## config.mk

```make
export PLATFORM = ihp-sg13g2
export DESIGN_NAME = trace_scorer
export DESIGN_NICKNAME = d
export VERILOG_FILES = /design/src/rtl/trace_scorer.sv
export SDC_FILE = /design/constraint.sdc
export NUM_CORES = 1
export LEC_CHECK = 0
export BUFFER_PORTS_ARGS = -buffer_cell sg13g2_buf_2
export CORE_MARGIN = 30
export CORE_UTILIZATION = 25
export CTS_CLUSTER_DIAMETER = 200
export CTS_CLUSTER_SIZE = 6
export DETAILED_ROUTE_END_ITERATION = 10
export SLEW_MARGIN = 25
export SYNTH_ARGS = -nofsm -noshare
export SYNTH_HDL_FRONTEND = slang
export SYNTH_SLANG_ARGS = --single-unit
```

## constraint.sdc

```tcl
create_clock -name clk -period 3.8 [get_ports clk]
set_input_delay 0.38 -clock clk [delete_from_list [all_inputs] [get_ports clk]]
set_output_delay 0.38 -clock clk [all_outputs]
set_load 0.01 [all_outputs]
```

## src/rtl/trace_scorer.sv

```systemverilog
// trace_scorer: runs one tracing round per start pulse and scores it.
//   A round latches its target boxes, asks the grid stage to clear its
//   trace, then waits until every target box is traced or the timer runs
//   out. The round is then scored and the outcome is held for display.
// Ports:
//   clk, rst_n              clock, async active-low reset
//   i_start                 one-cycle new-round request (honoured in IDLE only)
//   i_score_clear           synchronous clear of the accumulated score
//   i_displayed_trace[15:0] target boxes, latched on the start cycle
//   i_already_traced[15:0]  boxes traced so far, from the grid stage
//   i_snitch_location[15:0] one-hot snitch box (bonus build only)
//   o_reset_trace           one-cycle pulse: grid stage clears its trace
//   o_round_done            one-cycle pulse after a round is scored
//   o_result[1:0]           last outcome: 0 none, 1 perfect, 2 sloppy, 3 timeout
//   o_score[7:0]            accumulated score, saturating at 255
//   o_hits[4:0]             traced target boxes, registered
//   o_misses[4:0]           traced non-target boxes, registered
//   o_busy                  high whenever a round is in progress or held
// Build option: TRACE_SCORER_SNITCH_BONUS_EN makes a perfect round that
//   traced the snitch box worth 15 points instead of 10.
module trace_scorer #(
  parameter logic [31:0] ROUND_TICKS = 32'd250000000,
  parameter logic [31:0] HOLD_TICKS  = 32'd50000000
) (
  input  logic        clk,
  input  logic        rst_n,
  input  logic        i_start,
  input  logic        i_score_clear,
  input  logic [15:0] i_displayed_trace,
  input  logic [15:0] i_already_traced,
  input  logic [15:0] i_snitch_location,
  output logic        o_reset_trace,
  output logic        o_round_done,
  output logic [1:0]  o_result,
  output logic [7:0]  o_score,
  output logic [4:0]  o_hits,
  output logic [4:0]  o_misses,
  output logic        o_busy
);

  typedef enum logic [2:0] {
    S_IDLE,
    S_CLEAR,
    S_TRACING,
    S_SCORE,
    S_HOLD
  } state_t;

  localparam logic [1:0] RES_PERFECT = 2'd1;
  localparam logic [1:0] RES_SLOPPY  = 2'd2;
  localparam logic [1:0] RES_TIMEOUT = 2'd3;

  state_t      r_state;
  logic [31:0] r_timer;
  logic [15:0] r_target;
  logic        r_timeout;
  logic        r_reset_trace;
  logic        r_round_done;
  logic [1:0]  r_result;
  logic [7:0]  r_score;
  logic [4:0]  r_hits;
  logic [4:0]  r_misses;
  logic        r_busy;

  function automatic logic [4:0] popcount16(input logic [15:0] v);
    logic [4:0] c;
    c = '0;
    for (int i = 0; i < 16; i++) c = c + 5'(v[i]);
    return c;
  endfunction

  logic [4:0] w_hits_now;
  logic [4:0] w_misses_now;
  logic       w_complete;
  logic [7:0] w_perfect_pts;
  logic [7:0] w_points;
  logic [1:0] w_result;
  logic [8:0] w_sum;
  logic [7:0] w_score_next;

  assign w_hits_now   = popcount16(i_already_traced & r_target);
  assign w_misses_now = popcount16(i_already_traced & ~r_target);
  assign w_complete   = ((i_already_traced & r_target) == r_target);

`ifdef TRACE_SCORER_SNITCH_BONUS_EN
  // Snitch bonus is judged on the trace as it stands in the SCORE cycle.
  assign w_perfect_pts = (|(i_already_traced & i_snitch_location)) ? 8'd15 : 8'd10;
`else
  logic w_unused_snitch;
  assign w_unused_snitch = ^i_snitch_location;
  assign w_perfect_pts   = 8'd10;
`endif

  // Outcome of the round being scored; misses were registered on the exit edge of TRACING.
  always_comb begin
    w_result = RES_TIMEOUT;
    w_points = 8'd0;
    if (!r_timeout) begin
      if (r_misses == 5'd0) begin
        w_result = RES_PERFECT;
        w_points = w_perfect_pts;
      end else begin
        w_result = RES_SLOPPY;
        w_points = 8'd5;
      end
    end
  end

  assign w_sum        = 9'(r_score) + 9'(w_points);
  assign w_score_next = w_sum[8] ? 8'hFF : w_sum[7:0];

  // Round sequencer with all outputs registered.
  always_ff @(posedge clk or negedge rst_n) begin
    if (!rst_n) begin
      r_state       <= S_IDLE;
      r_timer       <= '0;
      r_target      <= '0;
      r_timeout     <= 1'b0;
      r_reset_trace <= 1'b0;
      r_round_done  <= 1'b0;
      r_result      <= '0;
      r_score       <= '0;
      r_hits        <= '0;
      r_misses      <= '0;
      r_busy        <= 1'b0;
    end else begin
      r_reset_trace <= 1'b0;
      r_round_done  <= 1'b0;
      case (r_state)
        S_IDLE: begin
          if (i_start) begin
            r_target      <= i_displayed_trace;
            r_reset_trace <= 1'b1;
            r_busy        <= 1'b1;
            r_state       <= S_CLEAR;
          end
        end
        S_CLEAR: begin
          // An empty target can never be completed; score it as a timeout.
          if (r_target == 16'd0) begin
            r_timeout <= 1'b1;
            r_state   <= S_SCORE;
          end else if (i_already_traced == 16'd0) begin
            r_timer <= ROUND_TICKS - 32'd1;
            r_state <= S_TRACING;
          end
        end
        S_TRACING: begin
          r_hits   <= w_hits_now;
          r_misses <= w_misses_now;
          if (w_complete) begin
            r_timeout <= 1'b0;
            r_state   <= S_SCORE;
          end else if (r_timer == 32'd0) begin
            r_timeout <= 1'b1;
            r_state   <= S_SCORE;
          end else begin
            r_timer <= r_timer - 32'd1;
          end
        end
        S_SCORE: begin
          r_round_done <= 1'b1;
          r_result     <= w_result;
          r_score      <= w_score_next;
          r_timer      <= HOLD_TICKS - 32'd1;
          r_state      <= S_HOLD;
        end
        S_HOLD: begin
          if (r_timer == 32'd0) begin
            r_busy  <= 1'b0;
            r_state <= S_IDLE;
          end else begin
            r_timer <= r_timer - 32'd1;
          end
        end
        default: begin
          r_busy  <= 1'b0;
          r_state <= S_IDLE;
        end
      endcase
      // Placed last so a clear overrides points being added in SCORE.
      if (i_score_clear) r_score <= '0;
    end
  end

  assign o_reset_trace = r_reset_trace;
  assign o_round_done  = r_round_done;
  assign o_result      = r_result;
  assign o_score       = r_score;
  assign o_hits        = r_hits;
  assign o_misses      = r_misses;
  assign o_busy        = r_busy;

endmodule

```

==> results of run 1 <==
==> cell usage after synthesis <==
cell type / number
nor4_1: 20
nand3_1: 10
or4_1: 1
or2_1: 8
buf_2: 3
nand2b_1: 21
or3_1: 3
a21o_1: 8
nand2_1: 65
a221oi_1: 6
nor3_1: 25
nor4_2: 1
xor2_1: 10
nor2_1: 48
nand4_1: 7
buf_8: 1
and2_1: 16
nor2b_2: 1
xnor2_1: 31
inv_1: 33
nor2_2: 1
a21oi_1: 36
buf_4: 3
and4_1: 6
a22oi_1: 21
dfrbpq_1: 75
nand3b_1: 4
buf_1: 33
nor2b_1: 38
mux2_1: 22
o21ai_1: 69
and3_1: 4
nor3_2: 1
==> metrics by stage <==
stage	power (mW)	setup WS, ns	hold WS (ns)	instance area [um2]
6_report	2.075	1.103	0.2688	10250
5_1_grt	2.135	0.8624	0.2197	10250
4_1_cts	2.092	1.108	0.2380	10250
3_5_place_dp	1.185	1.107	0.2789	9471
3_3_place_gp	1.181	1.153	0.2723	9471
2_1_floorplan	1.137	1.569	0.2597	9039
==> placed cells by master, fill, tap and decap left out, types with 16 or more instances in the layout <==
master    instances
dfrbpq_1         75
o21ai_1          69
nand2_1          65
buf_2            58
nor2_1           48
nor2b_1          38
inv_1            38
a21oi_1          36
buf_1            33
xnor2_1          31
nor3_1           25
mux2_1           22
nand2b_1         21
a22oi_1          21
nor4_1           20
and2_1           16
buf_16           16
==> layer usage <==
metal / global-route usage, % / vias to the layer above / share of wire [%]
Metal5: 0 / - / 0
Metal4: 0 / 0 / 2.6
Metal3: 6.150 / 68 / 43
Metal2: 10.15 / 1940 / 55
Metal1: - / 2362 / -
==> layout make-up <==
class	count	area, um2	share of cell area [%]
clock buffers	17	749.3	7.312
clock inverters	5	27.22	0.2656
inverters	33	179.6	1.753
multi-input cells	483	4852	47.34
flip-flops and latches	75	3674	35.85
repair buffers	91	765.7	7.472
==> power by group <==
part,internal (mW),switching (mW),total (mW)
Clock,0.633,0.265,0.900
Sequential,1.03,0.00165,1.04
Combinational,0.0571,0.0816,0.139
==> cell families (layout without fill, tap and decap cells) <==
kind of cell,count (synthesis),after routing,synth area share (%)
buffers and inverters,73,146,5.681
AND/OR/NAND/NOR,280,280,27.52
flip-flops,75,75,40.65
AO/OA/AOI/OAI,140,140,15.15
XOR/XNOR,41,41,6.584
multiplexers,22,22,4.416
==> final timing paths <==
kind | from | end
hold / removal | i_score_clear | o_score[5]$_DFFE_PN0P_
hold reg to reg | r_timer[31]$_DFFE_PN0P_ | r_timer[31]$_DFFE_PN0P_
max in group asynchronous | rst_n | r_target[10]$_DFFE_PN0P_
min in group asynchronous | rst_n | o_result[1]$_DFFE_PN0P_
setup / recovery | r_timer[0]$_DFFE_PN0P_ | r_timer[19]$_DFFE_PN0P_
setup reg to reg | r_timer[0]$_DFFE_PN0P_ | r_timer[19]$_DFFE_PN0P_
==> sequential cells by signal (all words and copies together) (netlist names) <==
signal,cells
r_target,16
r_timer,32
o_result,2
o_reset_trace,1
r_timeout,1
o_misses,5
r_state,3
o_score,8
o_round_done,1
o_hits,5
o_busy,1
==> worst reg2reg max path: stages, from the launching register on <==
cell	delay [ns]
dfrbpq_1	0.23
or4_1	0.31
nor4_2	0.25
and4_1	0.28
nand4_1	0.28
nor3_2	0.20
nand2b_1	0.14
nor3_1	0.23
a21oi_1	0.14
buf_1	0.19
buf_1	0.16
o21ai_1	0.08
nand2_1	0.08
o21ai_1	0.04
==> metrics.md, run 1 <==
| Metric | Value |
|---|---|
| Syn_area_per_cell | `14.33 um2` |
| Post-route insts no fill | `704` |
| Initial antenna violation count | `0` |
| Slew @ Worst Pin | `0.4034 ns` |
| DRC | `0` |
| Share of layout cells above drive strength 1 | `11.22%` |
| Post-CTS sizing | `0` |
| Clock Path Buffers | `2` |
| Utilization of the core after routing | `28.60%` |
| CP max-delay cell | `or4_1` |
| Flop-to-flop setup slack | `1.10 ns` |
| Pins over their fanout limit | `1` |
| NumNets Final | `753` |
| Power per cell area | `202.5 nW/um2` |
| Synthesized instance count | `631` |
| CP Max Fanout | `8` |
| Root Driver | `buf_8` |
| Peak supply drop | `5.751 mV` |
| Htree depth | `4` |
| Critical path class | `register to register` |
| DP HPWL | `14440 um` |
| Final GP Congestion | `0.4723` |
| Metal3 Routed Length | `7814 um` |
| TritonCTS buffer count | `17` |
| P&R area growth vs syn | `13.37%` |
| Post-CTS Hold Buffers | `0` |
| Vias | `4370` |
| Worst-Skew Late Latency | `0.30 ns` |
| I/O Pins | `75` |
| WP buf/inv | `2` |
| Num Clock Sinks | `75` |
| Vias in the first global route | `4377` |
| Status | `finished with violations` |
| PortBufs | `58` |
| Post-CTS Repair Setup Buffers | `0` |
| Synth Register Bits | `75` |
| First-pass GRT wire length | `28550 um` |
| Worst path cell trace | `or4_1 -> nor4_2 -> and4_1 -> nand4_1 -> nor3_2 -> nand2b_1 -> nor3_1 -> a21oi_1 -> buf_1 -> buf_1 -> o21ai_1 -> nand2_1 -> o21ai_1` |
| # diodes | `0` |
| Die footprint | `62580 um2` |
| YS warnings | `1` |
| CP Depth | `13` |
| Die Ht | `250.2 um` |
| Clock Pin Slew Worst Setup and Hold Paths | `0.03 ns` |
| R2r worst-path depth | `13` |
| Synth top area share | `40.65%` |
| Max transition margin | `83.91%` |
| Hold Fails Final Rpt | `0` |
| WL final | `18220 um` |
| Critical Path End Type | `register` |
| Fin. max-slew vios | `0` |
| RSZ-0062 raised after global routing | `no` |
| Leakage | `1645 nW` |
| Core area | `35830 um2` |
| Filler cells | `2442` |
| Effective utilization at floorplan | `25.23%` |
| Wire length on Metal4 | `477 um` |
| Post-Syn Nets | `683` |
| CTS tree | `done` |
| Worst hold path depth | `2` |
| Min Tclk post-route | `2.697 ns` |
| # rows | `50` |
| Failing checks | `max-fanout violations` |
| Final TNS setup | `0 ns` |
| Die Span X | `250.2 um` |
| Achievable Freq | `370.8 MHz` |
| Largest net degree at the start of global routing | `17` |
| Worst endpoint data arrival time | `2.86 ns` |
| CP required | `3.97 ns` |
| Placed instance count | `682` |
| Final setup fails | `0` |
| Dominant cell type by area after synthesis | `dfrbpq_1` |
| Synthesized area | `9039 um2` |
| Final period utilization | `70.98%` |
| Max_cap viols | `0` |
| First-pass DRT Iterations | `4` |
| Iteration-0 DRC Markers | `195` |
| Hold Path Class | `input port to register` |
| Register area share after synthesis | `40.65%` |
| Crit-path max cell delay | `0.31 ns` |
| Layout Skew | `0.01213 ns` |
| CP startpoint kind | `register` |
| Metal2 Wirelength | `9932 um` |
| Netlist cell types | `33` |
| Via-to-Cell Ratio | `6.207` |
| Crit-path leading delay family | `simple AND/OR/NAND/NOR gates` |
| Synth area leaders | `dfrbpq_1, o21ai_1, nand2_1, xnor2_1, mux2_1` |
| GRT Total Usage | `3.971%` |
| Tap Cells | `0` |
| Avg WL per Cell | `25.88 um` |
| Detail Route Antenna Nets | `0` |
| Global route overflow | `0` |
No activity file was read; power rests on OpenSTA's default activity.
==> inputs of run 2 (changes only) <==
==> constraint.sdc (replaced) <==
create_clock -name clk -period 2.4 [get_ports clk]
set_input_delay 0.24 -clock clk [delete_from_list [all_inputs] [get_ports clk]]
set_output_delay 0.24 -clock clk [all_outputs]
set_load 0.01 [all_outputs]
==> run 2 against run 1 <==
Net effect:
- the flow still finishes with violations (max-fanout violations)
- sequential power is 58% higher
- setup slack got worse by 0.88 ns
- total power up 58%
- core utilization grew 0.24 points
- combinational power rose by 59%
- non-clock buffer count up 9
- final area rose by 0.85%
- largest cell class unchanged
- largest power group unchanged
==> metrics.md, run 2 (synthesis gave the netlist of run 1 again) <==
| Metric | Value |
|---|---|
| Commonest non-fill, non-tap cell in the layout | `dfrbpq_1` |
| Final period utilization | `90.85%` |
| Most used cell, CP | `o21ai_1` |
| CP startpoint kind | `register` |
| Global route overflow | `0` |
| Post-CTS Repair Setup Buffers | `0` |
| Largest Register | `r_timer` |
| DP HPWL | `14810 um` |
| Flop pwr share | `50.1%` |
| Critical Path End Type | `register` |
| Flop-to-flop setup slack | `0.22 ns` |
| Achievable Freq | `458.6 MHz` |
| Largest net degree at the start of global routing | `17` |
| Leakage | `1640 nW` |
| Hold Startpoint | `i_score_clear` |
| WL final | `18490 um` |
| Max transition margin | `84.19%` |
| Die Span X | `250.2 um` |
| R2r worst-path depth | `13` |
| Htree depth | `4` |
| P&R area growth vs syn | `14.33%` |
| Multi-input gate area | `4852 um2` |
| Worst path cell trace | `or4_1 -> nor4_2 -> and4_1 -> nand4_1 -> nor3_2 -> nand2b_1 -> nor3_1 -> a21oi_1 -> buf_2 -> buf_4 -> o21ai_1 -> nand2_1 -> o21ai_1` |
| Worst-Skew Late Latency | `0.31 ns` |
| RSZ-0062 raised after global routing | `no` |
| CTS tree | `done` |
| Detail Route Antenna Nets | `0` |
| Crit-path max cell delay | `0.26 ns` |
| Logic pwr share | `6.7%` |
| Clock Path Buffers | `2` |
| Metal2 Wirelength | `10050 um` |
| I/O Pins | `75` |
| Effective utilization at floorplan | `25.23%` |
| Register Area | `3674 um2` |
| Post-CTS Hold Buffers | `0` |
| Share of layout cells above drive strength 1 | `11.92%` |
| Peak supply drop | `3.564 mV` |
| Via-to-Cell Ratio | `6.282` |
| NumNets Final | `762` |
| Core area | `35830 um2` |
| Final setup fails | `0` |
| Initial antenna violation count | `0` |
| CP max-delay cell | `or4_1` |
| Hold Fails Final Rpt | `0` |
| # rows | `50` |
| Wire length on Metal4 | `455 um` |
| Clock Pin Slew Worst Setup and Hold Paths | `0.03 ns` |
| Critical R2R Launch | `r_timer[0]$_DFFE_PN0P_` |
| PortBufs | `58` |
| Max reg flops | `32` |
| # diodes | `0` |
| Final TNS setup | `0 ns` |
| GRT Total Usage | `4.051%` |
| Fin. max-slew vios | `0` |
| Layout Skew | `0.01683 ns` |
| Worst hold path depth | `2` |
| Vias | `4479` |
| TritonCTS buffer count | `17` |
| CP Max Fanout | `8` |
| Clock Power Share | `43.2%` |
| Iteration-0 DRC Markers | `228` |
| Root Driver | `buf_8` |
| CP required | `2.57 ns` |
| Commonest cells after routing, fill and taps aside | `dfrbpq_1, o21ai_1, nand2_1` |
| DRC | `0` |
| Max_cap viols | `0` |
| Hold_ws | `0.1286 ns` |
| Total internal power | `2.732 mW` |
| Min Tclk post-route | `2.180 ns` |
| Tap Cells | `0` |
| Failing checks | `max-fanout violations` |
| Switching Fraction | `16.55%` |
| Die Ht | `250.2 um` |
| WHS Endpoint | `o_score[5]$_DFFE_PN0P_` |
| Vias in the first global route | `4475` |
| Final GP Congestion | `0.4679` |
| Post-CTS sizing | `0` |
| Critical path class | `register to register` |
| Reg-to-reg critical path endpoint | `r_timer[19]$_DFFE_PN0P_` |
| Die footprint | `62580 um2` |
| First-pass GRT wire length | `28910 um` |
| Power per cell area | `317.0 nW/um2` |
| Metal3 Routed Length | `7980 um` |
| Pins over their fanout limit | `1` |
| P_sw | `542.1 uW` |
| Num Clock Sinks | `75` |
| Slew @ Worst Pin | `0.3965 ns` |
| Avg WL per Cell | `25.93 um` |
| Worst endpoint data arrival time | `2.35 ns` |
| Hold Path Class | `input port to register` |
| First-pass DRT Iterations | `4` |
| Status | `finished with violations` |
| Filler cells | `2444` |
## run 2: cell types whose count changed in the layout (fill, tap and decap cells not counted)
cell | before | now
buf_2 | 58 | 62
buf_1 | 33 | 36
buf_4 | 0 | 2
## run 2: critical path: cells and delay by family (launching register included)
family	cells	cell delay, ns
flops	1	0.22
buf+inv	2	0.26
compound gates	3	0.26
simple gates	8	1.31
## run 2: worst max-delay path by stage
stage	startpoint	to	slack, ns	depth (start not counted)
final	r_timer[0]$_DFFE_PN0P_	r_timer[19]$_DFFE_PN0P_	0.22	13
after global routing	r_timer[0]$_DFFE_PN0P_	r_timer[19]$_DFFE_PN0P_	0.004	13
after CTS	r_timer[0]$_DFFE_PN0P_	r_timer[23]$_DFFE_PN0P_	0.23	11
after detailed placement	r_timer[0]$_DFFE_PN0P_	r_timer[23]$_DFFE_PN0P_	0.23	11
after global placement	i_already_traced[13]	o_misses[3]$_DFFE_PN0P_	0.25	12
after floorplan	r_timer[0]$_DFFE_PN0P_	r_timer[29]$_DFFE_PN0P_	0.17	16
## run 2: per-layer routing
| metal | global-route usage [%] | share of wire [%] |
|---|---|---|
| Metal2 | 10.35 | 54 |
| Metal3 | 6.243 | 43 |
| Metal4 | 0.04175 | 2.5 |
| Metal5 | 0 | 0 |
## run 2: cell type report
type	count	area share [%]
multi-input cells	483	46.95
flip-flops and latches	75	35.55
repair buffers	100	8.251
clock buffers	17	7.251
inverters	33	1.738
clock inverters	5	0.2633
## run 2: power groups by stage
| stage | Sequential, mW | Clock [mW] | Combinational (mW) |
|---|---|---|---|
| after detailed placement | 1.65 | 0 | 0.222 |
| after CTS | 1.64 | 1.44 | 0.222 |
| after floorplan | 1.66 | 0 | 0.145 |
| final | 1.64 | 1.41 | 0.221 |
| after global placement | 1.65 | 0 | 0.217 |
| after global routing | 1.64 | 1.49 | 0.248 |
## run 2: through the flow
stage	setup WS (ns)	instances	area, um2	total power [mW]	util, %
4_1_cts	0.2261	713	10330	3.306	28.84
3_5_place_dp	0.2253	691	9558	1.876	26.67
5_1_grt	0.003900	713	10330	3.382	28.84
3_3_place_gp	0.2513	691	9558	1.872	26.67
6_report	0.2196	713	10330	3.276	28.84
2_1_floorplan	0.1693	631	9039	1.801	-
